File: src/rtl/io_mmio.sv
// Memory-mapped I/O block: UART RX/TX byte FIFOs plus cycle and retired-instruction
// counters, reached through a single-cycle CPU load/store port with registered read data.

module io_fifo #(
   parameter int DEPTH = 8
) (
   input  logic       clk,
   input  logic       rst,
   input  logic       push,
   input  logic [7:0] wdata,
   input  logic       pop,
   output logic [7:0] head,
   output logic       full,
   output logic       empty
);
   localparam int PW = $clog2(DEPTH);
   localparam logic [PW:0] DEPTH_C = (PW+1)'(DEPTH);

   logic [7:0]    mem_q [DEPTH];
   logic [7:0]    mem_d [DEPTH];
   logic [PW-1:0] rd_q, rd_d, wr_q, wr_d;
   logic [PW:0]   cnt_q, cnt_d;
   logic          push_ok, pop_ok;

   // Full/empty come from registered occupancy, so both reflect start-of-cycle state.
   assign full    = (cnt_q == DEPTH_C);
   assign empty   = (cnt_q == '0);
   assign head    = mem_q[rd_q];
   assign push_ok = push && !full;
   assign pop_ok  = pop && !empty;

   always_comb begin
      mem_d = mem_q;
      rd_d  = rd_q;
      wr_d  = wr_q;
      cnt_d = cnt_q;
      if (push_ok) begin
         mem_d[wr_q] = wdata;
         wr_d        = wr_q + PW'(1);
      end
      if (pop_ok) begin
         rd_d = rd_q + PW'(1);
      end
      case ({push_ok, pop_ok})
         2'b10:   cnt_d = cnt_q + (PW+1)'(1);
         2'b01:   cnt_d = cnt_q - (PW+1)'(1);
         default: cnt_d = cnt_q;
      endcase
   end

   always_ff @(posedge clk) begin
      if (rst) begin
         for (int i = 0; i < DEPTH; i++) begin
            mem_q[i] <= '0;
         end
         rd_q  <= '0;
         wr_q  <= '0;
         cnt_q <= '0;
      end else begin
         mem_q <= mem_d;
         rd_q  <= rd_d;
         wr_q  <= wr_d;
         cnt_q <= cnt_d;
      end
   end
endmodule

module io_mmio #(
   parameter int FIFO_DEPTH = 8
) (
   input  logic        clk,
   input  logic        rst,
   input  logic [31:0] addr,
   input  logic        re,
   input  logic [3:0]  we,
   input  logic [31:0] din,
   output logic [31:0] dout,
   input  logic        inst_retired,
   input  logic [7:0]  uart_rx_data,
   input  logic        uart_rx_valid,
   output logic        uart_rx_ready,
   output logic [7:0]  uart_tx_data,
   output logic        uart_tx_valid,
   input  logic        uart_tx_ready
);
   localparam logic [31:0] ADDR_STATUS = 32'h8000_0000;
   localparam logic [31:0] ADDR_RXDATA = 32'h8000_0004;
   localparam logic [31:0] ADDR_TXDATA = 32'h8000_0008;
   localparam logic [31:0] ADDR_CYCLE  = 32'h8000_0010;
   localparam logic [31:0] ADDR_INST   = 32'h8000_0014;
   localparam logic [31:0] ADDR_CLR    = 32'h8000_0018;

   logic        store;
   logic        rx_push, rx_pop, rx_full, rx_empty;
   logic        tx_push, tx_pop, tx_full, tx_empty;
   logic [7:0]  rx_head, tx_head;
   logic        cnt_clr;
   logic [31:0] cyc_q, cyc_d, inst_q, inst_d, dout_q, dout_d, rdata;
   logic        unused_din;

   assign unused_din = ^din[31:8];
   assign store      = |we;

   // Stream handshakes: a byte moves on any cycle where valid and ready are both high;
   // both sides are held idle while rst is asserted.
   assign uart_rx_ready = !rst && !rx_full;
   assign uart_tx_valid = !rst && !tx_empty;
   assign uart_tx_data  = rst ? 8'h00 : tx_head;

   assign rx_push = uart_rx_valid && uart_rx_ready;
   assign rx_pop  = re && (addr == ADDR_RXDATA);
   assign tx_push = store && (addr == ADDR_TXDATA);
   assign tx_pop  = uart_tx_valid && uart_tx_ready;
   assign cnt_clr = store && (addr == ADDR_CLR);

   io_fifo #(.DEPTH(FIFO_DEPTH)) u_rx_fifo (
      .clk   (clk),
      .rst   (rst),
      .push  (rx_push),
      .wdata (uart_rx_data),
      .pop   (rx_pop),
      .head  (rx_head),
      .full  (rx_full),
      .empty (rx_empty)
   );

   io_fifo #(.DEPTH(FIFO_DEPTH)) u_tx_fifo (
      .clk   (clk),
      .rst   (rst),
      .push  (tx_push),
      .wdata (din[7:0]),
      .pop   (tx_pop),
      .head  (tx_head),
      .full  (tx_full),
      .empty (tx_empty)
   );

   // Read mux sees pre-update state, so a load racing an update returns the old value.
   always_comb begin
      rdata = '0;
      case (addr)
         ADDR_STATUS: rdata = {30'b0, !rx_empty, !tx_full};
         ADDR_RXDATA: rdata = rx_empty ? 32'h0 : {24'b0, rx_head};
         ADDR_CYCLE:  rdata = cyc_q;
         ADDR_INST:   rdata = inst_q;
         default:     rdata = '0;
      endcase
   end

   always_comb begin
      cyc_d  = cyc_q + 32'd1;
      inst_d = inst_retired ? inst_q + 32'd1 : inst_q;
      dout_d = re ? rdata : dout_q;
      if (cnt_clr) begin
         cyc_d  = '0;
         inst_d = '0;
      end
   end

   always_ff @(posedge clk) begin
      if (rst) begin
         cyc_q  <= '0;
         inst_q <= '0;
         dout_q <= '0;
      end else begin
         cyc_q  <= cyc_d;
         inst_q <= inst_d;
         dout_q <= dout_d;
      end
   end

   assign dout = dout_q;
endmodule
File: config.mk
export PLATFORM = asap7
export DESIGN_NAME = io_mmio
export DESIGN_NICKNAME = d
export VERILOG_FILES = /design/src/rtl/io_mmio.sv
export SDC_FILE = /design/constraint.sdc
export NUM_CORES = 1
export LEC_CHECK = 0
export ABC_AREA = 1
export BUFFER_PORTS_ARGS = -buffer_cell BUFx4_ASAP7_75t_R
export CAP_MARGIN = 20
export CORE_MARGIN = 1
export CORE_UTILIZATION = 40
export CORNER = TC
export CTS_CLUSTER_SIZE = 16
export DETAILED_ROUTE_END_ITERATION = 6
export GPL_TIMING_DRIVEN = 0
export PLACE_DENSITY = 0.7
export SLEW_MARGIN = 40
export SYNTH_ARGS = -nofsm -noshare
export SYNTH_HDL_FRONTEND = slang
export SYNTH_HIERARCHICAL = 1
export SYNTH_MINIMUM_KEEP_SIZE = 0
export SYNTH_SLANG_ARGS = --single-unit
File: constraint.sdc
# times in ps, capacitances in fF
create_clock -name clk -period 346 [get_ports clk]
set_input_delay 17.3 -clock clk [delete_from_list [all_inputs] [get_ports clk]]
set_output_delay 17.3 -clock clk [all_outputs]
set_load 3 [all_outputs]
File: asap7_excerpts/config.mk
# Excerpt of asap7/config.mk
# A value set with ?= is a default, which the design's own settings replace.
export DONT_USE_CELLS          = *x1p*_ASAP7* *xp*_ASAP7*
export DONT_USE_CELLS          += SDF* ICG*
export IO_PLACER_H             ?= M4
export IO_PLACER_V             ?= M5
export PLACE_DENSITY ?= 0.60
export MIN_ROUTING_LAYER       ?= M2
export MIN_CLK_ROUTING_LAYER   ?= M4
export MAX_ROUTING_LAYER       ?= M7
File: asap7_excerpts/tech.lef
# Excerpt of asap7/lef/asap7_tech_1x_201209.lef
LAYER M1
  TYPE ROUTING ;
  DIRECTION VERTICAL ;
  PITCH 0.036 ;
  WIDTH 0.018 ;
END M1
LAYER M2
  TYPE ROUTING ;
  DIRECTION HORIZONTAL ;
  WIDTH 0.018 ;
  PITCH 0.045 0.036 ;
END M2
LAYER M3
  TYPE ROUTING ;
  DIRECTION VERTICAL ;
  PITCH 0.036 ;
  WIDTH 0.018 ;
END M3
LAYER M4
  TYPE ROUTING ;
  DIRECTION HORIZONTAL ;
  PITCH 0.048 ;
  WIDTH 0.024 ;
END M4
LAYER M5
  TYPE ROUTING ;
  DIRECTION VERTICAL ;
  PITCH 0.048 ;
  WIDTH 0.024 ;
END M5
LAYER M6
  TYPE ROUTING ;
  DIRECTION HORIZONTAL ;
  PITCH 0.064 ;
  WIDTH 0.032 ;
END M6
LAYER M7
  TYPE ROUTING ;
  DIRECTION VERTICAL ;
  PITCH 0.064 ;
  WIDTH 0.032 ;
  TYPE ROUTING ;
  DIRECTION VERTICAL ;
END M7
# Excerpt of asap7/lef/asap7sc7p5t_28_R_1x_220121a.lef
SITE asap7sc7p5t
  CLASS CORE ;
  SIZE 0.054 BY 0.270 ;
END asap7sc7p5t
File: asap7_excerpts/setRC.tcl
# Excerpt of asap7/setRC.tcl
# kohm/um and fF/um, for estimates until the routed wires are extracted.
set_layer_rc -layer M2 -resistance 4.62311E-02 -capacitance 1.84542E-01
set_layer_rc -layer M3 -resistance 3.63251E-02 -capacitance 1.53955E-01
set_layer_rc -layer M4 -resistance 2.03083E-02 -capacitance 1.89434E-01
set_layer_rc -layer M5 -resistance 1.93005E-02 -capacitance 1.71593E-01
set_layer_rc -layer M6 -resistance 1.18619E-02 -capacitance 1.76146E-01
set_layer_rc -layer M7 -resistance 1.25311E-02 -capacitance 1.47030E-01
set_wire_rc -signal -resistance 3.23151E-02 -capacitance 1.73323E-01
set_wire_rc -clock -resistance 5.13971E-02 -capacitance 1.44549E-01
File: asap7_excerpts/cells.lib
/* An excerpt, not the whole library; the values are those that the flow read. It holds, for a
   selection of cell families, the type with the most total area after synthesis of run 1. Some
   cells of the worst setup path after synthesis of run 1 are included. Some of that path's arcs
   have their delay table, in full. Where several tables fit an arc's edges, the slowest sets its
   delay; tables that set no delay on this path are left out. The other tables are samples, cut to
   their first index points. All files have the units and conditions of the first. Everything else
   is left out. */
/* asap7/lib/NLDM/asap7sc7p5t_AO_RVT_TT_nldm_211120.lib.gz */
library (asap7sc7p5t_AO_RVT_TT_nldm_211120) {
  delay_model : table_lookup;
  capacitive_load_unit (1,ff);
  leakage_power_unit : "1pW";
  time_unit : "1ps";
  voltage_unit : "1V";
  input_threshold_pct_fall : 50;
  input_threshold_pct_rise : 50;
  nom_temperature : 25;
  nom_voltage : 0.7;
  output_threshold_pct_fall : 50;
  output_threshold_pct_rise : 50;
  slew_lower_threshold_pct_fall : 10;
  slew_lower_threshold_pct_rise : 10;
  slew_upper_threshold_pct_fall : 90;
  slew_upper_threshold_pct_rise : 90;
  operating_conditions (PVT_0P7V_25C) {
    process : 1;
    temperature : 25;
    voltage : 0.7;
  }
  lu_table_template (delay_template_7x7_x1) {
    variable_1 : input_net_transition;
    variable_2 : total_output_net_capacitance;
  }
  cell (AOI21x1_ASAP7_75t_R) {
    area : 0.11664;
    leakage_power () {
      value : 126.959;
    }
    pin (Y) {
      direction : output;
      function : "(!A1 * !B) + (!A2 * !B)";
      timing () {
        related_pin : "B";
        timing_sense : negative_unate;
        timing_type : combinational;
        when : "(A1 * !A2)";
        cell_rise (delay_template_7x7_x1) {
          index_1 ("5, 10, 20, 40, 80, 160, 320");
          index_2 ("0.36, 0.72, 1.44, 2.88, 5.76, 11.52, 23.04");
          values ( \
            "8.80199, 10.2761, 13.1697, 18.8431, 30.0584, 52.3643, 96.8933", \
            "10.3047, 11.7541, 14.7002, 20.4118, 31.6265, 53.9589, 98.4339", \
            "13.0771, 14.8806, 17.9231, 23.5692, 34.8207, 57.2122, 101.641", \
            "16.8376, 19.17, 23.2923, 30.0869, 41.5055, 63.7484, 108.211", \
            "21.7051, 24.8988, 30.3837, 39.5375, 54.1464, 77.5279, 121.396", \
            "28.1571, 32.4026, 39.7459, 52.1511, 71.3536, 102.296, 149.052", \
            "36.7224, 42.3474, 52.0501, 68.4358, 94.4841, 135.466, 197.9" \
          );
        }
      }
    }
    pin (A1) {
      direction : input;
      capacitance : 1.11252;
    }
    pin (A2) {
      direction : input;
      capacitance : 0.963289;
    }
    pin (B) {
      direction : input;
      capacitance : 1.13437;
    }
  }
}
/* asap7/lib/NLDM/asap7sc7p5t_SEQ_RVT_TT_nldm_220123.lib */
library (asap7sc7p5t_SEQ_RVT_TT_nldm_220123) {
  power_lut_template (passive_power_template_7x1) {
    variable_1 : input_transition_time;
  }
  cell (DFFHQNx1_ASAP7_75t_R) {
    area : 0.2916;
    leakage_power () {
      value : 229.737;
    }
    pin (QN) {
      direction : output;
      function : "IQN";
    }
    pin (CLK) {
      direction : input;
      capacitance : 0.474736;
      internal_power () {
        when : "(!D * !QN)";
        fall_power (passive_power_template_7x1) {
          index_1 ("5, 10");
          values ( \
            "0.573837, 0.570405" \
          );
        }
      }
    }
    pin (D) {
      direction : input;
      capacitance : 0.558822;
    }
    ff (IQN,IQNN) {
      clocked_on : "CLK";
      next_state : "!D";
    }
  }
}
/* asap7/lib/NLDM/asap7sc7p5t_SIMPLE_RVT_TT_nldm_211120.lib.gz */
library (asap7sc7p5t_SIMPLE_RVT_TT_nldm_211120) {
  lu_table_template (delay_template_7x7_x1) {
    variable_1 : input_net_transition;
    variable_2 : total_output_net_capacitance;
  }
  cell (NAND2x1_ASAP7_75t_R) {
    area : 0.08748;
    pin (Y) {
      direction : output;
      function : "(!A) + (!B)";
      timing () {
        related_pin : "A";
        timing_sense : negative_unate;
        timing_type : combinational;
        cell_fall (delay_template_7x7_x1) {
          index_1 ("5, 10, 20, 40, 80, 160, 320");
          index_2 ("0.72, 1.44, 2.88, 5.76, 11.52, 23.04, 46.08");
          values ( \
            "7.47976, 9.5856, 13.7298, 21.9732, 38.4309, 71.3278, 137.124", \
            "8.81233, 10.9406, 15.108, 23.3538, 39.8414, 72.7334, 138.525", \
            "10.6367, 13.1409, 17.5877, 25.8649, 42.3261, 75.2554, 141.041", \
            "13.2224, 16.3091, 21.5071, 30.6774, 47.2905, 80.2345, 145.816", \
            "16.2852, 20.5129, 27.1652, 38.1793, 56.6533, 89.7456, 155.222", \
            "19.0939, 25.0875, 34.4201, 48.9438, 71.4605, 108.493, 174.931", \
            "19.7212, 28.5903, 42.0332, 62.3251, 92.2146, 137.981, 212.166" \
          );
        }
      }
    }
    pin (A) {
      direction : input;
      capacitance : 0.990183;
    }
    pin (B) {
      direction : input;
      capacitance : 0.990331;
    }
  }
  cell (NOR2x1_ASAP7_75t_R) {
    area : 0.08748;
    pin (Y) {
      direction : output;
      function : "(!A * !B)";
      timing () {
        related_pin : "B";
        timing_sense : negative_unate;
        timing_type : combinational;
        cell_fall (delay_template_7x7_x1) {
          index_1 ("5, 10, 20, 40, 80, 160, 320");
          index_2 ("0.72, 1.44, 2.88, 5.76, 11.52, 23.04, 46.08");
          values ( \
            "7.43746, 9.9339, 14.7059, 24.0768, 42.7838, 80.1094, 154.764", \
            "9.06089, 11.5417, 16.4448, 25.7787, 44.5342, 81.8424, 156.466", \
            "11.6821, 14.8341, 19.867, 29.299, 48.0189, 85.2409, 159.968", \
            "15.2783, 19.5744, 26.2043, 36.3938, 55.0684, 92.5107, 166.811", \
            "20.1884, 25.9605, 35.1044, 48.7026, 69.7167, 107.044, 181.205", \
            "26.9752, 34.8514, 47.2917, 66.0905, 94.0984, 135.964, 210.14", \
            "36.3657, 47.0843, 63.6853, 89.4632, 127.108, 184.665, 268.804" \
          );
        }
      }
    }
    pin (A) {
      direction : input;
      capacitance : 1.00136;
    }
    pin (B) {
      direction : input;
      capacitance : 1.01718;
    }
  }
  cell (OR3x1_ASAP7_75t_R) {
    area : 0.08748;
    leakage_power () {
      value : 98.7865;
    }
    pin (Y) {
      direction : output;
      function : "(A) + (B) + (C)";
    }
    pin (A) {
      direction : input;
      capacitance : 0.591509;
    }
    pin (B) {
      direction : input;
      capacitance : 0.553062;
    }
    pin (C) {
      direction : input;
      capacitance : 0.553348;
    }
  }
}
Word-level counts from Yosys, hierarchy flattened
Cells that the tools add are included.
Storage, ports and cells
  register bits: 244
  word-level logic and storage cells: 98
Operators by class
  add/subtract/negate cells: 10
  magnitude comparators: 6
  eq/ne operators: 12
  muxes and demuxes: 17
  bitwise gates (word level): 4
  reduce and logical (&&, ||, !) cells: 24
Operator list (count)
  $eq A32 B32 Y1 const B: 6
  $bwmux W64: 2
  $pmux W32 S4: 1
  $add A32 B1 Y32 const B: 2
  $mux W8: 8
  $bmux W8 S3: 2
  $demux W8 S3: 2
  $ge A4 B4 Y1 const B: 4
  $not A3 Y4: 4
  $pmux W4 S2: 2
  $logic_and A1 B1 Y1: 13
  $add A3 B1 Y3 const B: 4
  $add A4 B1 Y4 const B: 2
  $eq A4 B4 Y1 const B: 2
  $logic_not A4 Y1: 2
  $lt A4 B1 Y1 const B: 2
  $sub A4 B1 Y4 const B: 2
  $logic_not A1 Y1: 5
  $eq A2 B1 Y1 const B: 2
  $eq A2 B2 Y1 const B: 2
  $reduce_bool A2 Y1: 2
  $reduce_or A4 Y1: 1
  $reduce_or A2 Y1: 1

Logic depth before layout (Yosys ltp)
Gate-level depths: netlist of run 1.
  depth in word-level cells: 7
  mapped depth: 15
  gate-level depth less buffers: 15

Cells and area by module
The synthesis of run 1 kept the hierarchy.
By module, submodules not included
  io_mmio: times used 1, cells an instance 744, area each 85.439 um2
  io_fifo at u_rx_fifo: times used 1, cells an instance 456, area each 57.795 um2
  io_fifo at u_tx_fifo: times used 1, cells an instance 458, area each 57.708 um2

Worst setup path after synthesis of run 1
Ideal clock, no wire load.
  path kind: input-to-reg
  start: input addr[30]
  end: register u_tx_fifo.cnt_q[2]
  library setup time: 20.5 ps
  data arrival time: 338.4 ps
  required time: 325.5 ps
  path slack: -13.0 ps
  cell stages on the path: 15
  path through: NOR2x1 NAND2x1 NOR2x1 INVx1 NOR2x1 AND4x1 OAI21x1 NAND2x1 INVx1 FAx1 INVx1 AOI21x1 NOR2x1 AND2x2 NOR2x1
On the way
  cells in the longest elaborated chain, start to end: 5
  elaborated cells between the ends (all ways): 7
  classes of those cells: eq/ne: 3; mux: 1; reduce/logical: 3
RTL lines
  from (decl): RTL line 73  | input logic [31:0] addr,
  $eq A32 B32 Y1 *: RTL line 112  | assign tx_push = store && (addr == ADDR_TXDATA);
  $logic_and A1 B1 Y1 *: RTL line 112
  via tx_push: RTL line 95  | logic tx_push, tx_pop, tx_full, tx_empty;
  $logic_and A1 B1 Y1 *: RTL line 29  | assign push_ok = push && !full;
  $eq A2 B1 Y1 or $eq A2 B2 Y1 (tied branches): RTL line 44  | case ({push_ok, pop_ok})
  $pmux W4 S2 or $reduce_bool A2 Y1 (tied branches)
  to (signal assigned): RTL line 63  | cnt_q <= cnt_d;
  to (decl): RTL line 22  | logic [PW:0] cnt_q, cnt_d;
The timed path passes the listed nets; every way through them passes the cells marked *.
A chain may end at the register's enable or synchronous reset.

Final worst setup path of run 1
  start: register u_tx_fifo.rd_q[1]
  end: output uart_tx_data[3]
On the way
  cells in the longest elaborated chain, start to end: 5
RTL lines
  from (decl): RTL line 21  | logic [PW-1:0] rd_q, rd_d, wr_q, wr_d;
  from (signal assigned): RTL line 61  | rd_q <= rd_d;
  $not A3 Y4 (not written as such): RTL line 28  | assign head = mem_q[rd_q];
  $bmux W8 S3: RTL line 28
  $mux W8 (not written as such) (2 in a row): RTL line 28
  via tx_head[3]: RTL line 96  | logic [7:0] rx_head, tx_head;
  $mux W8: RTL line 108  | assign uart_tx_data = rst ? 8'h00 : tx_head;
  to (decl): RTL line 82  | output logic [7:0] uart_tx_data,
The timed path passes the listed nets, and every way through them passes these cells. The select of a mux whose other input is x is not followed.

Use of the excerpt's cells after synthesis of run 1
Cells by type
  DFFHQNx1: count 244, total area 71.150 um2
  AOI21x1: count 196, total area 22.861 um2
  OR3x1: count 158, total area 13.822 um2
  NOR2x1: count 116, total area 10.148 um2
  NAND2x1: count 99, total area 8.661 um2
  types not in the excerpt (28): count 845, total area 74.300 um2
  total: count 1658, total area 200.942 um2

Slew, load and delay along the worst setup path after synthesis of run 1
Ideal clock, no wire load.
Launch
  path kind: input-to-reg
  arrival at the input port: 17.3 ps
Arc by arc
  NOR2x1: timing arc A->Y, edge in and out fall->rise, slew at the input 0.0 ps, fanout 1, load capacitance 0.99 fF, arc delay 9.0 ps
  NAND2x1: timing arc A->Y, edge in and out rise->fall, slew at the input 12.9 ps, fanout 1, load capacitance 1.00 fF, arc delay 10.2 ps
  NOR2x1: timing arc A->Y, edge in and out fall->rise, slew at the input 11.1 ps, fanout 2, load capacitance 2.54 fF, arc delay 18.6 ps
  INVx1: timing arc A->Y, edge in and out rise->fall, slew at the input 26.5 ps, fanout 1, load capacitance 1.01 fF, arc delay 12.6 ps
  NOR2x1: timing arc B->Y, edge in and out fall->rise, slew at the input 13.5 ps, fanout 7, load capacitance 8.31 fF, arc delay 40.7 ps
  AND4x1: timing arc B->Y, edge in and out rise->rise, slew at the input 74.9 ps, fanout 2, load capacitance 1.87 fF, arc delay 47.6 ps
  OAI21x1: timing arc B->Y, edge in and out rise->fall, slew at the input 25.7 ps, fanout 6, load capacitance 7.23 fF, arc delay 33.7 ps
  NAND2x1: timing arc A->Y, edge in and out fall->rise, slew at the input 50.6 ps, fanout 1, load capacitance 0.62 fF, arc delay 22.8 ps
  INVx1: timing arc A->Y, edge in and out rise->fall, slew at the input 22.4 ps, fanout 1, load capacitance 1.49 fF, arc delay 14.1 ps
  FAx1: timing arc CI->CON, edge in and out fall->rise, slew at the input 15.4 ps, fanout 2, load capacitance 1.75 fF, arc delay 30.0 ps
  INVx1: timing arc A->Y, edge in and out rise->fall, slew at the input 52.5 ps, fanout 1, load capacitance 1.13 fF, arc delay 17.5 ps
  AOI21x1: timing arc B->Y, edge in and out fall->rise, slew at the input 19.5 ps, fanout 1, load capacitance 1.02 fF, arc delay 16.0 ps
  NOR2x1: timing arc B->Y, edge in and out rise->fall, slew at the input 21.8 ps, fanout 2, load capacitance 1.48 fF, arc delay 15.4 ps
  AND2x2: timing arc B->Y, edge in and out fall->fall, slew at the input 18.3 ps, fanout 1, load capacitance 1.00 fF, arc delay 22.8 ps
  NOR2x1: timing arc A->Y, edge in and out fall->rise, slew at the input 8.8 ps, fanout 1, load capacitance 0.56 fF, arc delay 10.0 ps
End of the path
  data arrival time: 338.4 ps
  required time: 325.5 ps
  path slack: -13.0 ps

==> impl.org, run 1 <==
** Status
- The run finished with clean final reports.

** Cells and area
- The library cells used most frequently in the layout, excluding fill and tap cells, are DFFHQNx1_ASAP7_75t_R, AO21x1_ASAP7_75t_R, AOI21x1_ASAP7_75t_R.
- Net count reported at finish :: 1,903
- Cells with a size suffix above 1 make up 22.1% of the layout.
- Post-layout instance count excluding filler cells :: 1,984
- Compared with the post-synthesis result, the final layout area differs by 12.7%.
- Leaving out fill and tap cells, the most frequent cell in the layout is DFFHQNx1_ASAP7_75t_R.
- The number of antenna diodes in the final layout is 0.

** GRT
- For this run the aggregate overflow at the end of global routing stands at 0.
- Global-route wire length before repair :: 7280 µm
- Global Route Usage Sum :: 9.45%
- Entering global routing, the biggest net connects 17 pins.
- The number of global-route vias before repair is 14.0k.

** Power and ir drop
- For this design the ratio of total power to cell area is 7370 nW/µm².
- For this design the static power due to leakage is 216 nW.
- The worst-case IR drop observed on VDD is 3.24 mV.
- Tot Pwr :: 1.67 mW
- Clock network fraction of total power :: 39.8%
- In this run the power spent charging and discharging nets is 0.407 mW.
- P_int :: 1.26 mW
- Of the total power, registers draw 51.4%.
- Per report_power, the combinational group accounts for 8.8% of the total.
- In this run switching power makes up 24.3% of total power.

** Placement
- Buffers placed on the I/O ports in this run total 97.
- Once detailed placement completed, the half-perimeter wirelength came to 3490 µm.
- Final RePlAce weighted congestion :: 0.590
- Cell total after placement :: 1,919

** Timing
- The routed design could run at a clock period as short as 343 ps.
- For the pin with the worst max-slew slack, the measured transition is 82.2 ps.
- FMAX :: 2910 MHz
- Unrepaired setup endpoints after global routing :: yes
- The worst pin sits at a relative slew slack of 74.3%.
- Between clock sinks in the finished design, the worst skew comes to 9.97 ps.
- The max-slew violation count was 0.
- Of the available clock period, the critical path in the final layout requires 99.2%.
- The hold violation total from the final report was 0.
- Setup violations remaining at the end of the flow were counted as 0.

** Flow run
- Max-capacitance violation count :: 0

** Critical path
- Cell with the most instances on the worst path :: BUFx6f_ASAP7_75t_R
- The largest individual stage delay along the critical path comes from the cell DFFHQNx1_ASAP7_75t_R.
- Along the worst path, the maximum fanout reaches 5.
- For this run, the slowest stage of the critical path takes 54 ps.
- Crit Path Class :: register to primary output
- Walking the worst path, the cells encountered are BUFx6f > INVx6 > NAND2x2 > BUFx6f > OAI22x1 > OR3x1 > AND2x2 > AND2x2 > BUFx6f.
- The worst setup path is launched from a register.
- Data on the critical path arrives at its endpoint at 326 ps.
- STA classifies the critical path endpoint as a primary output.
- In this run the register-to-register setup slack is 12 ps.
- STA puts the critical path data required time at 329 ps.

** Clocking
- Buffers from clock root to sink, at most :: 3
- Clock sinks :: 244
- Clock-pin slew was measured on the worst setup and hold paths at 15 ps.
- Htree depth :: 1
- TritonCTS built the clock tree.
- Clock root buffer :: BUFx8_ASAP7_75t_R
- Buffers inserted during clock tree synthesis total 19.
- For the worst-skew pair, the clock arrives at the later sink with an insertion delay of 90 ps.

** Synthesis
- Post-synthesis instance total :: 1,658
- Fraction of the mapped netlist area in simple logic gates :: 26.3%
- A synthesized cell averages 0.121 µm².
- Xor and xnor fraction of the mapped netlist area :: 0.479%
- The synthesized netlist contains 33 unique library cells.
- Synth Cell Area :: 201 µm²
- YS warnings :: 34
- Compound-Gate Fraction of Synth Area :: 29.3%
- Leading area contributor after synthesis :: DFFHQNx1_ASAP7_75t_R
- Portion of the post-synthesis area used by sequential elements :: 35.4%
- Summing the areas of all fa, ha and maj instances in the mapped netlist gives 0.203% of the synthesized area.
- By area the synthesized netlist is led by DFFHQNx1_ASAP7_75t_R, AOI21x1_ASAP7_75t_R, AO21x1_ASAP7_75t_R.
- After synthesis the netlist holds a flip-flop and latch count of 244.
- Largest family of logic cells by synthesized area :: compound AO/OA/AOI/OAI gates
- After synthesis, the largest area contributor takes up 35.4% of total cell area.
- Net count after synthesis :: 1,742

** Route
- The first routing iteration left 292 violations.
- After detailed routing, the average wire length per cell comes to 2.37 µm.
- Number of routed nets with antenna violations :: 0
- DR vias/cell :: 7.64
- The first detailed-routing pass took 4 iterations.
- Total number of vias :: 15.2k
- Wires add up to 4710 µm.
- For this run, design rule violations remaining after detail routing come to 0.

** Floorplanning
- Core outline area :: 495 µm²
- X dimension of the die :: 24.4 µm
- Die height :: 24.4 µm
- Full die area :: 596 µm²
- For this design the top-level I/O count stands at 124.
- Initial core utilization :: 40.6%
- Row generation in the floorplan step produced 82 rows.

** Worst hold path
- Type of the most critical hold path :: input pin to register
==> logic make-up after synthesis <==
logic type               Yosys count
XOR/XNOR                           6
adder cells (fa/ha/maj)            2
flip-flops                       244
AND/OR/NAND/NOR                  567
buffers and inverters            287
AO/OA/AOI/OAI                    552
==> worst max-delay path: cells and delay by family (launching register included) <==
family | cells | cell delay [ps]
and+or+nand+nor | 4 | 87
buffers and inverters | 4 | 76
DFF | 1 | 54
AOI/OAI and AO/OA | 1 | 15
==> sequential cells by signal (all words and copies together) (netlist names) <==
name,count
u_rx_fifo/mem_q,64
u_tx_fifo/cnt_q,4
inst_q,32
u_tx_fifo/wr_q,3
u_rx_fifo/cnt_q,4
u_tx_fifo/mem_q,64
dout,32
u_rx_fifo/wr_q,3
u_rx_fifo/rd_q,3
cyc_q,32
u_tx_fifo/rd_q,3
==> cell usage after synthesis, drive strengths merged <==
cell type	instances
OAI22	10
AND2	57
DFFHQN	244
OAI21	31
BUF	100
XOR2	6
NOR2	121
OR4	1
AO21	234
NAND2	106
AOI22	35
OR5	2
INV	187
OA21	29
NOR3	7
OR2	2
OA211	11
AOI211	1
FA	2
AND3	80
AOI21	196
AOI221	5
OR3	158
NAND3	26
AND4	7
==> power by group through the flow <==
stage / clock network (mW) / logic [mW] / registers [mW]
2_1_floorplan: 0 / 0.0961 / 0.882
3_3_place_gp: 0 / 0.141 / 0.883
3_5_place_dp: 0 / 0.142 / 0.883
4_1_cts: 0.666 / 0.146 / 0.860
5_1_grt: 0.692 / 0.154 / 0.858
6_report: 0.665 / 0.148 / 0.858
==> final timing paths <==
path	cells past startpoint	to	start
max	9	uart_tx_data[3]	u_tx_fifo/rd_q[1]
min	4	u_tx_fifo/mem_q[10]	din[2]
max reg2reg	12	dout[1]	u_rx_fifo/rd_q[1]
min reg2reg	1	cyc_q[24]	cyc_q[24]
==> metrics by stage <==
stage               hold slack [ps]  TNS, ps  util (%)  setup slack (ps)  area, µm²
detailed placement             54.0    -1798      43.6             -55.7        216
global placement               52.6    -1722      43.6             -53.2        216
finish                         5.10        0      45.8              2.86        227
global route                   4.56    -44.5      45.8             -8.70        227
floorplan                      36.5    -1.08         -             -1.08        201
CTS                            1.08    -16.5      45.5             -3.56        225
==> area by class of cell <==
cell class / count / area (µm²)
Clock inverter: 2 / 0.467
Inverter: 187 / 8.65
Buffer: 100 / 8.60
Sequential cell: 244 / 71.2
Clock buffer: 20 / 5.73
Multi-Input combinational cell: 1127 / 113
Tap cell: 164 / 4.78
Fill cell: 2506 / 268
Timing Repair Buffer: 140 / 13.6
==> what timing repair did <==
| item | in CTS | in global routing |
|---|---|---|
| endpoints found under the setup margin | 11 | 47 |
| gates resized for setup | 30 | 16 |
| hold endpoints to repair | 121 | 0 |
| pin swaps | 8 | 12 |
| setup buffers | 11 | 12 |
| hold buffers | 19 | 0 |
| gates cloned | 1 | 0 |
==> per-layer routing <==
layer	vias up	wire [µm]	track usage [%]
M7	-	0	0
M6	0	0	0
M5	0	120	1.63
M4	105	411	1.57
M3	868	2380	20.2
M2	8264	1790	22.2
M1	5916	-	-
(Power assumes the default switching activity.)
==> run 2, diff against run 1 <==
BUFFER_PORTS_ARGS = unset   (was -buffer_cell BUFx4_ASAP7_75t_R)
DONT_BUFFER_PORTS = 1   (was unset)
PLACE_DENSITY = 0.68   (was 0.7)
==> run 2 against run 1 <==
Compared with the run above: core utilization fell by 1.0 points; maximum frequency grew 1.1%; cell area decreased by 2.3%; cell count shrank 1.5%; via count up 0.12%; count of clock-buffer cells in the layout is the same; combinational power down 11%; sequential cell count unchanged; die area is the same; clock power hardly changed; global-route usage is 0.15 points higher; largest cell class unchanged; critical path depth is 3 higher.
==> impl.org, run 2 (same netlist as run 1, synthesis figures left out) <==
** Route
- Top Metal Used :: M5
- The M3 wire length came to 2440 µm (+2.7%).
- Wire length reported by the detailed router :: 4840 µm (+2.8%)
- The post-detailed-route via-to-cell ratio was 7.76 (+1.7%).
- Final routed DRC violation total :: 0 (unchanged)
- M2 WL :: 1810 µm (+0.95%)
- Total length of routed M4 wires :: 469 µm (+14%)
- The number of nets with antenna violations after routing came to 0 (unchanged).
- The number of iterations in the first detailed-routing pass was 4 (unchanged).
- The number of DRC violations after detailed-routing iteration 0 came to 308 (+5.5%).
- The detail-routed net length per standard cell was 2.48 µm (+4.4%).
- Total number of vias :: 15.2k (+0.12%)

** Timing
- The relative slew slack came to 71.1% (-3.2 points).
- The slew of the pin with the lowest slew margin is 92.5 ps (+10.3 ps).
- Final Cycle Share :: 98.1% (-1.0 points)
- Unrepaired setup endpoints after global routing :: yes
- Final Hold Vio Count :: 0 (unchanged)
- The final-report setup violation count came to 0 (unchanged).
- FMAX :: 2950 MHz (+1.1%)
- The minimum period implied by the final worst setup slack came to 340 ps (-3.60 ps).
- The worst setup skew after layout came to 9.97 ps (+0.00762 ps).
- Final count of pins violating max slew :: 0 (unchanged)
- The final worst hold slack was 2.85 ps (-2.26 ps).

** Clocking
- CTS Buf Count :: 19 (unchanged)
- Clock root buffer :: BUFx8_ASAP7_75t_R
- Clock sinks :: 244 (unchanged)
- Later-pin clock latency in the skew report :: 91 ps (about the same)
- Clock slew seen by the registers of the worst setup and hold paths :: 15 ps (about the same)
- Htree depth :: 1 (unchanged)
- TritonCTS built the clock tree.
- Buffers from clock root to sink, at most :: 3 (unchanged)

** GRT
- The overall routing resource usage is 9.59% (+0.15 points).
- The global route total overflow came to 0 (unchanged).
- Global-route wire length before repair :: 7320 µm (+0.54%)
- Largest net degree at the start of global routing :: 17 (unchanged)
- The number of global-route vias before repair was 13.9k (-1.0%).

** Placement
- Final RePlAce weighted congestion :: 0.588 (-0.29%)
- The number of buffer cells added on primary ports came to 0 (-100%).
- The placed cell count came to 1,822 (-5.1%).
- Post-DP HPWL :: 3500 µm (+0.29%)

** Worst hold path
- The min-delay analysis places its worst path in the category input pin to register.

** Floorplanning
- X dimension of the die :: 24.4 µm (unchanged)
- The row count came to 82 (unchanged).
- The core area was 495 µm² (unchanged).
- Die height :: 24.4 µm (unchanged)
- Initial core utilization :: 40.6% (unchanged)
- Full die area :: 596 µm² (unchanged)
- Number of placed I/O pins :: 124 (unchanged)

** Power and ir drop
- The internal power of the cells was 1.25 mW (-1.1%).
- The maximum VDD drop was 3.43 mV (+5.8%).
- The portion of total power attributed to combinational logic came to 7.9% (-0.9 points).
- Pleak :: 206 nW (-4.4%)
- The share of power burned in registers came to 51.9% (+0.5 points).
- The net switching component of the power came to 0.405 mW (-0.40%).
- Switching portion of total power :: 24.5% (+0.12 points)
- The ratio of total power to cell area came to 7480 nW/µm² (+1.4%).
- Clock network fraction of total power :: 40.2% (+0.4 points)

** Cells and area
- Leaving out fill and tap cells, the most frequent cell in the layout is DFFHQNx1_ASAP7_75t_R.
- The count of filler cells inserted in the layout was 2,502 (-0.16%).
- The number of nets in the final layout is 1,873 (-1.6%).
- Synth-to-Final Area Change :: 10.1%
- Biggest regs :: u_rx_fifo/mem_q: 64 flops, u_tx_fifo/mem_q: 64 flops
- Leaving out fill and tap cells, the most frequent cells in the layout are DFFHQNx1_ASAP7_75t_R, AO21x1_ASAP7_75t_R, AOI21x1_ASAP7_75t_R.
- The antenna diode count is 0 (unchanged).
- Core utilization of the finished layout :: 44.7% (-1.0 points)
- The footprint of the multi-input gates is 114 µm² (+0.10%).
- Proportion of layout cells with a drive suffix above 1 :: 20.8% (-1.4 points)
- Post-layout instance count excluding filler cells :: 1,954 (-1.5%)
- Area taken by flip-flops and latches :: 71.2 µm² (unchanged)

** Critical path
- The worst setup path is launched from a register.
- Flop2flop setup slack :: 6 ps (-5 ps)
- The data required time of the worst path is 419 ps (+91 ps).
- The worst setup path is of the register to register kind.
- The data arrival time of the critical path came to 413 ps (+87 ps).
- Worst Setup End Kind :: register
- The highest net fanout along the worst path was 10 (+5).

** Status
- Result of the run :: complete, no violations

** Flow run
- Max-capacitance violation count :: 0 (unchanged)
-- run 2: changes by cell type in the layout (fill, tap and decap cells not counted), moves of 3 or more --
cell,delta
BUFx4f_ASAP7_75t_R,-4
BUFx2_ASAP7_75t_R,+62
INVx2_ASAP7_75t_R,-3
BUFx4_ASAP7_75t_R,-92
INVx1_ASAP7_75t_R,+3
BUFx6f_ASAP7_75t_R,-4
BUFx3_ASAP7_75t_R,+8
-- run 2: layout make-up --
class | count | share of cell area (%)
flip-flops and latches | 244 | 32.2
inverters | 187 | 3.87
plain buffers | 100 | 3.84
well taps | 164 | 2.16
repair buffers | 110 | 3.84
multi-input cells | 1127 | 51.3
clock buffers | 20 | 2.59
clock inverters | 2 | 0.211
-- run 2: final timing paths --
path | start | to | depth (start not counted)
worst max-delay path | u_rx_fifo/cnt_q[3] | u_rx_fifo/mem_q[49] | 12
worst min-delay path | addr[3] | dout[3] | 6
worst max register to register | u_rx_fifo/cnt_q[3] | u_rx_fifo/mem_q[49] | 12
worst min register to register | cyc_q[24] | cyc_q[24] | 1
-- run 2: through the flow --
stage                     worst slack, ps  TNS [ps]  cell area, µm²  power (mW)
after CTS                           0.241         0             219        1.66
after floorplan                     -1.08     -1.08             201       0.978
final                                6.46         0             221        1.66
after global routing                -5.24     -17.8             221        1.69
after detailed placement            -41.7      -572             206       0.997
after global placement              -38.9      -429             206       0.997
-- run 2: worst max-delay path, stage by stage (launching register included) --
cell and delay, ps:
DFFHQNx1_ASAP7_75t_R 63, INVx4_ASAP7_75t_R 16, NAND2x2_ASAP7_75t_R 11, NOR2x1_ASAP7_75t_R 12, NOR2x1_ASAP7_75t_R 21, AND2x2_ASAP7_75t_R 35
OAI21x1_ASAP7_75t_R 17, NOR2x2_ASAP7_75t_R 33, BUFx6f_ASAP7_75t_R 28, BUFx4f_ASAP7_75t_R 24, AO21x1_ASAP7_75t_R 26, AOI21x1_ASAP7_75t_R 11
BUFx2_ASAP7_75t_R 21
-- run 2: per-layer routing --
layer | vias to the layer above | global-route usage [%]
M1 | 5856 | -
M2 | 8381 | 22.4
M3 | 832 | 20.4
M4 | 102 | 2.14
M5 | 0 | 1.41
M6 | 0 | 0
M7 | - | 0
-- run 2: power groups by stage --
stage / Sequential, mW / Combinational (mW) / Clock (mW)
floorplan: 0.882 / 0.0961 / 0
global placement: 0.883 / 0.113 / 0
detailed placement: 0.883 / 0.114 / 0
CTS: 0.860 / 0.129 / 0.671
global route: 0.858 / 0.137 / 0.697
finish: 0.859 / 0.131 / 0.666
-- run 2: repair_timing --
item                       4_1_cts  5_1_grt
setup endpoints to repair       71       28
hold endpoints to repair       171        1
resized for setup               19        9
pin swaps                        2       12
hold buffers                    79        1
gates cloned                     0        1
setup buffers                   10       19
==> run 3, diff against run 2 <==
ABC_AREA = unset   (was 1)
CTS_CLUSTER_DIAMETER = 15   (was unset)
==> run 3 against run 2 <==
Compared with the run above: the flow now finishes with violations (setup timing); cell count fell by 8.1%; combinational power rose by 5%; die area fell by 5.0%; register-to-register slack got worse by 21 ps; critical endpoint is now u_rx_fifo/cnt_q[2].
==> impl.org, run 3 <==
** Synthesis
- The count of unique library cells instantiated by Yosys is 38 (+15%).
- Async S/R FF share, synth :: 0% (unchanged)
- The fraction of the mapped netlist area in simple logic gates was 23.1% (-3.2 points).
- Largest family of logic cells by synthesized area :: compound AO/OA/AOI/OAI gates
- Top-area cell type share of the netlist area :: 37.5% (+2.1 points)
- The adder-cell share of the synthesized area is 0.215% (+0.012 points).
- The xor-xnor portion of the synthesized cell area came to 1.60% (+1.1 points).
- The net count of the mapped netlist was 1,566 (-10%).
- The commonest cells after synthesis are DFFHQNx1_ASAP7_75t_R, INVx1_ASAP7_75t_R, OA211x2_ASAP7_75t_R, NAND2x1_ASAP7_75t_R, AO21x1_ASAP7_75t_R.
- Most frequent cell after synthesis :: DFFHQNx1_ASAP7_75t_R
- Synth Cell Area :: 190 µm² (-5.5%)
- The Yosys warning count is 34 (unchanged).
- Leading area contributor after synthesis :: DFFHQNx1_ASAP7_75t_R
- Main flop type after synthesis :: DFFHQNx1_ASAP7_75t_R
- Portion of the post-synthesis area used by sequential elements :: 37.5% (+2.1 points)
- Top area cells in the synthesized netlist :: DFFHQNx1_ASAP7_75t_R, OA211x2_ASAP7_75t_R, NAND2x1_ASAP7_75t_R
- The synthesis-stage register bit count was 244 (unchanged).
- The count of mapped cells out of synthesis came to 1,482 (-11%).
- Compound-Gate Fraction of Synth Area :: 27.7% (-1.7 points)
- The mean instance size in the synthesized netlist was 0.128 µm² (+5.7%).

** Critical path
- The data required time of the worst path was 429 ps (+10 ps).
- Critical path peak fanout :: 2 (-8)
- STA classifies the critical path endpoint as a register.
- Crit Path Class :: register to register
- The data arrival time of the critical path came to 444 ps (+31 ps).
- Type of element launching the critical path :: register
- The worst-case reg-to-reg path depth is 12 (unchanged).
- The worst setup slack for register-to-register paths was -15 ps (-21 ps).
- Origin of the critical flop-to-flop path :: u_rx_fifo/cnt_q[1]
- The worst register-to-register path ends at u_rx_fifo/cnt_q[2].

** Clocking
- The count of clock tree sinks is 244 (unchanged).
- Buffers from clock root to sink, at most :: 3 (unchanged)
- The tree is rooted in a BUFx8_ASAP7_75t_R.
- CTS Buf Count :: 19 (unchanged)
- The H-tree depth was 1 (unchanged).
- Clock slew seen by the registers of the worst setup and hold paths :: 20 ps (+5 ps)
- Later-pin clock latency in the skew report :: 90 ps (about the same)
- TritonCTS built the clock tree.

** Timing
- Fin Clk Skew :: 10.0 ps (+0.0486 ps)
- Unrepaired setup endpoints after global routing :: yes
- Post-layout minimum cycle time :: 361 ps (+21.5 ps)
- Final Hold Vio Count :: 0 (unchanged)
- FMAX :: 2770 MHz (-5.9%)
- The least setup slack across all paths after layout is -15.0 ps (-21.5 ps).
- The relative slew slack came to 77.1% (+6.0 points).
- The final period utilization came to 104% (+6.2 points).
- The final-report setup violation count is 18 (+18).
- Transition time at the pin with the least slew margin :: 73.3 ps (-19.1 ps)
- The max-slew violation count came to 0 (unchanged).
- Total negative slack :: -119 ps (-119 ps)

** Placement
- The placed instance area came to 195 µm² (-5.3%).
- Final RePlAce weighted congestion :: 0.592 (+0.71%)
- The post-DP HPWL was 3180 µm (-9.0%).
- The number of buffer cells added on primary ports was 0 (unchanged).

** GRT
- Number of global-route vias before repair :: 12.9k (-7.2%)
- The global route total overflow came to 0 (unchanged).
- Global Route Usage Sum :: 9.53% (-0.066 points)
- Largest net degree at the start of global routing :: 18 (+1)
- The global-route wire length before repair came to 6930 µm (-5.3%).

** Worst hold path
- Number of cells on the worst hold path :: 4 (-2)
- Type of the most critical hold path :: input pin to register
- Hold path startpoint :: uart_rx_data[6]
- The path with the worst hold slack has its endpoint at u_rx_fifo/mem_q[14].

** Cells and area
- The top cell types in the final layout, fill and taps aside, are DFFHQNx1_ASAP7_75t_R, INVx1_ASAP7_75t_R, BUFx2_ASAP7_75t_R.
- The largest registers in the layout are u_rx_fifo/mem_q: 64 flops, u_tx_fifo/mem_q: 64 flops.
- Net count reported at finish :: 1,716 (-8.4%)
- Proportion of layout cells with a drive suffix above 1 :: 38.7% (+18 points)
- The library cell used most frequently in the layout, excluding fill and tap cells, is DFFHQNx1_ASAP7_75t_R.
- Area taken by flip-flops and latches :: 71.2 µm² (+0.10%)
- Filler instances :: 2,268 (-9.4%)
- Compared with the post-synthesis result, the final layout area differs by 12.4%.
- The footprint of the multi-input gates came to 101 µm² (-11%).
- The antenna diode count is 0 (unchanged).
- The final standard cell area without fillers is 214 µm² (-3.5%).

** Floorplanning
- The starting density of the core is 40.4% (-0.19 points).
- The width of the die was 23.8 µm (-2.6%).
- The I/O pin total is 124 (unchanged).
- Full die area :: 566 µm² (-5.0%)
- The row count came to 80 (-2.4%).
- The core area came to 470 µm² (-5.0%).
- Die height :: 23.8 µm (-2.6%)

** Route
- Wire length reported by the detailed router :: 4630 µm (-4.3%)
- Average detailed-routed wire length per instance :: 2.58 µm (+4.1%)
- The number of nets with antenna violations after routing was 0 (unchanged).
- The post-detailed-route via-to-cell ratio came to 7.95 (+2.4%).
- The number of DRC violations after detailed-routing iteration 0 was 328 (+6.5%).
- First-pass DRT Iterations :: 4 (unchanged)
- Total number of vias :: 14.3k (-5.9%)
- Final routed DRC violation total :: 0 (unchanged)

** Power and ir drop
- Tot Pwr :: 1.67 mW (+1.2%)
- The total leakage power is 215 nW (+4.3%).
- VDD IR max :: 5.76 mV (+68%)
- The ratio of total power to cell area is 7840 nW/µm² (+4.8%).

** Status
- The flow ran to the end, but the final reports show violations.
- The checks that failed: setup timing.

** Flow run
- The number of violations of the max-capacitance limit is 0 (unchanged).
==> run 3: cell types whose count changed in the layout (fill, tap and decap cells not counted), moves of 34 or more <==
cell                 delta
AOI22x1_ASAP7_75t_R    -35
AOI21x1_ASAP7_75t_R   -196
AO21x1_ASAP7_75t_R    -139
NOR2x1_ASAP7_75t_R     -85
OR3x1_ASAP7_75t_R      -72
AND3x1_ASAP7_75t_R     -34
OA211x2_ASAP7_75t_R   +160
OR4x1_ASAP7_75t_R      +52
==> run 3: through the flow <==
| step | setup slack, ps | std cells | hold WS [ps] | utilization, % |
|---|---|---|---|---|
| final | -15.0 | 1796 | 0.760 | 45.4 |
| after global routing | -27.8 | 1796 | 1.35 | 45.4 |
| after CTS | -20.1 | 1776 | 0.139 | 44.7 |
| after detailed placement | -92.4 | 1642 | 37.4 | 41.5 |
| after global placement | -87.9 | 1642 | 37.3 | 41.5 |
| after floorplan | -49.4 | 1482 | 36.7 | - |
==> run 3: how the worst max path moves through the flow <==
stage               depth (start not counted)            endpoint               start
finish                                     12  u_rx_fifo/cnt_q[2]  u_rx_fifo/cnt_q[1]
global route                               12  u_rx_fifo/cnt_q[2]  u_rx_fifo/cnt_q[1]
CTS                                        13  u_rx_fifo/cnt_q[2]  u_rx_fifo/cnt_q[0]
detailed placement                         12  u_tx_fifo/cnt_q[2]            addr[21]
global placement                           12  u_tx_fifo/cnt_q[2]            addr[21]
floorplan                                  12  u_tx_fifo/cnt_q[2]            addr[26]
==> run 3: layout make-up <==
| cell class | instances | area share [%] |
|---|---|---|
| Tap cell | 160 | 2.18 |
| Clock buffer | 23 | 2.79 |
| Clock inverter | 2 | 0.218 |
| Inverter | 204 | 4.25 |
| Buffer | 110 | 4.93 |
| Timing Repair Buffer | 131 | 5.00 |
| Multi-Input combinational cell | 922 | 47.3 |
| Sequential cell | 244 | 33.4 |
==> run 3: logic make-up after synthesis <==
| family | Yosys count |
|---|---|
| AOI/OAI and AO/OA | 432 |
| xor gates and xnor gates | 19 |
| adders and majority gates | 2 |
| buffers and inverters | 316 |
| DFF | 244 |
| and+or+nand+nor | 469 |
==> run 3: power breakdown <==
| part | switching (mW) | internal (mW) |
|---|---|---|
| Sequential | 0.00899 | 0.853 |
| Clock | 0.313 | 0.362 |
| Combinational | 0.0765 | 0.0603 |
| Total | 0.399 | 1.28 |
==> run 3: worst max-delay path: stages, from the launching register on <==
cell and delay [ps]:
DFFHQNx2_ASAP7_75t_R 62, AND3x4_ASAP7_75t_R 34, AND2x4_ASAP7_75t_R 19, NOR2x2_ASAP7_75t_R 17, AND2x4_ASAP7_75t_R 26, INVx4_ASAP7_75t_R 7
AO21x2_ASAP7_75t_R 25, OA211x2_ASAP7_75t_R 38, FAx1_ASAP7_75t_R 27, INVx1_ASAP7_75t_R 12, OA211x2_ASAP7_75t_R 37, AO22x1_ASAP7_75t_R 27
AO21x1_ASAP7_75t_R 21
==> run 3: repair_timing <==
action	4_1_cts	5_1_grt
gates cloned	0	5
hold endpoints to repair	171	1
endpoints found under the setup margin	18	38
hold buffers	97	1
pin swaps	4	20
gates resized for setup	18	44
setup buffers	13	15
==> run 3: metal layers <==
layer / GRT usage [%] / vias up / wire length, µm
M2: 23.3 / 7765 / 1780
M3: 18.9 / 887 / 2190
M1: - / 5515 / -
M6: 0 / 0 / 0
M7: 0 / - / 0
M4: 2.63 / 109 / 543
M5: 1.58 / 0 / 118
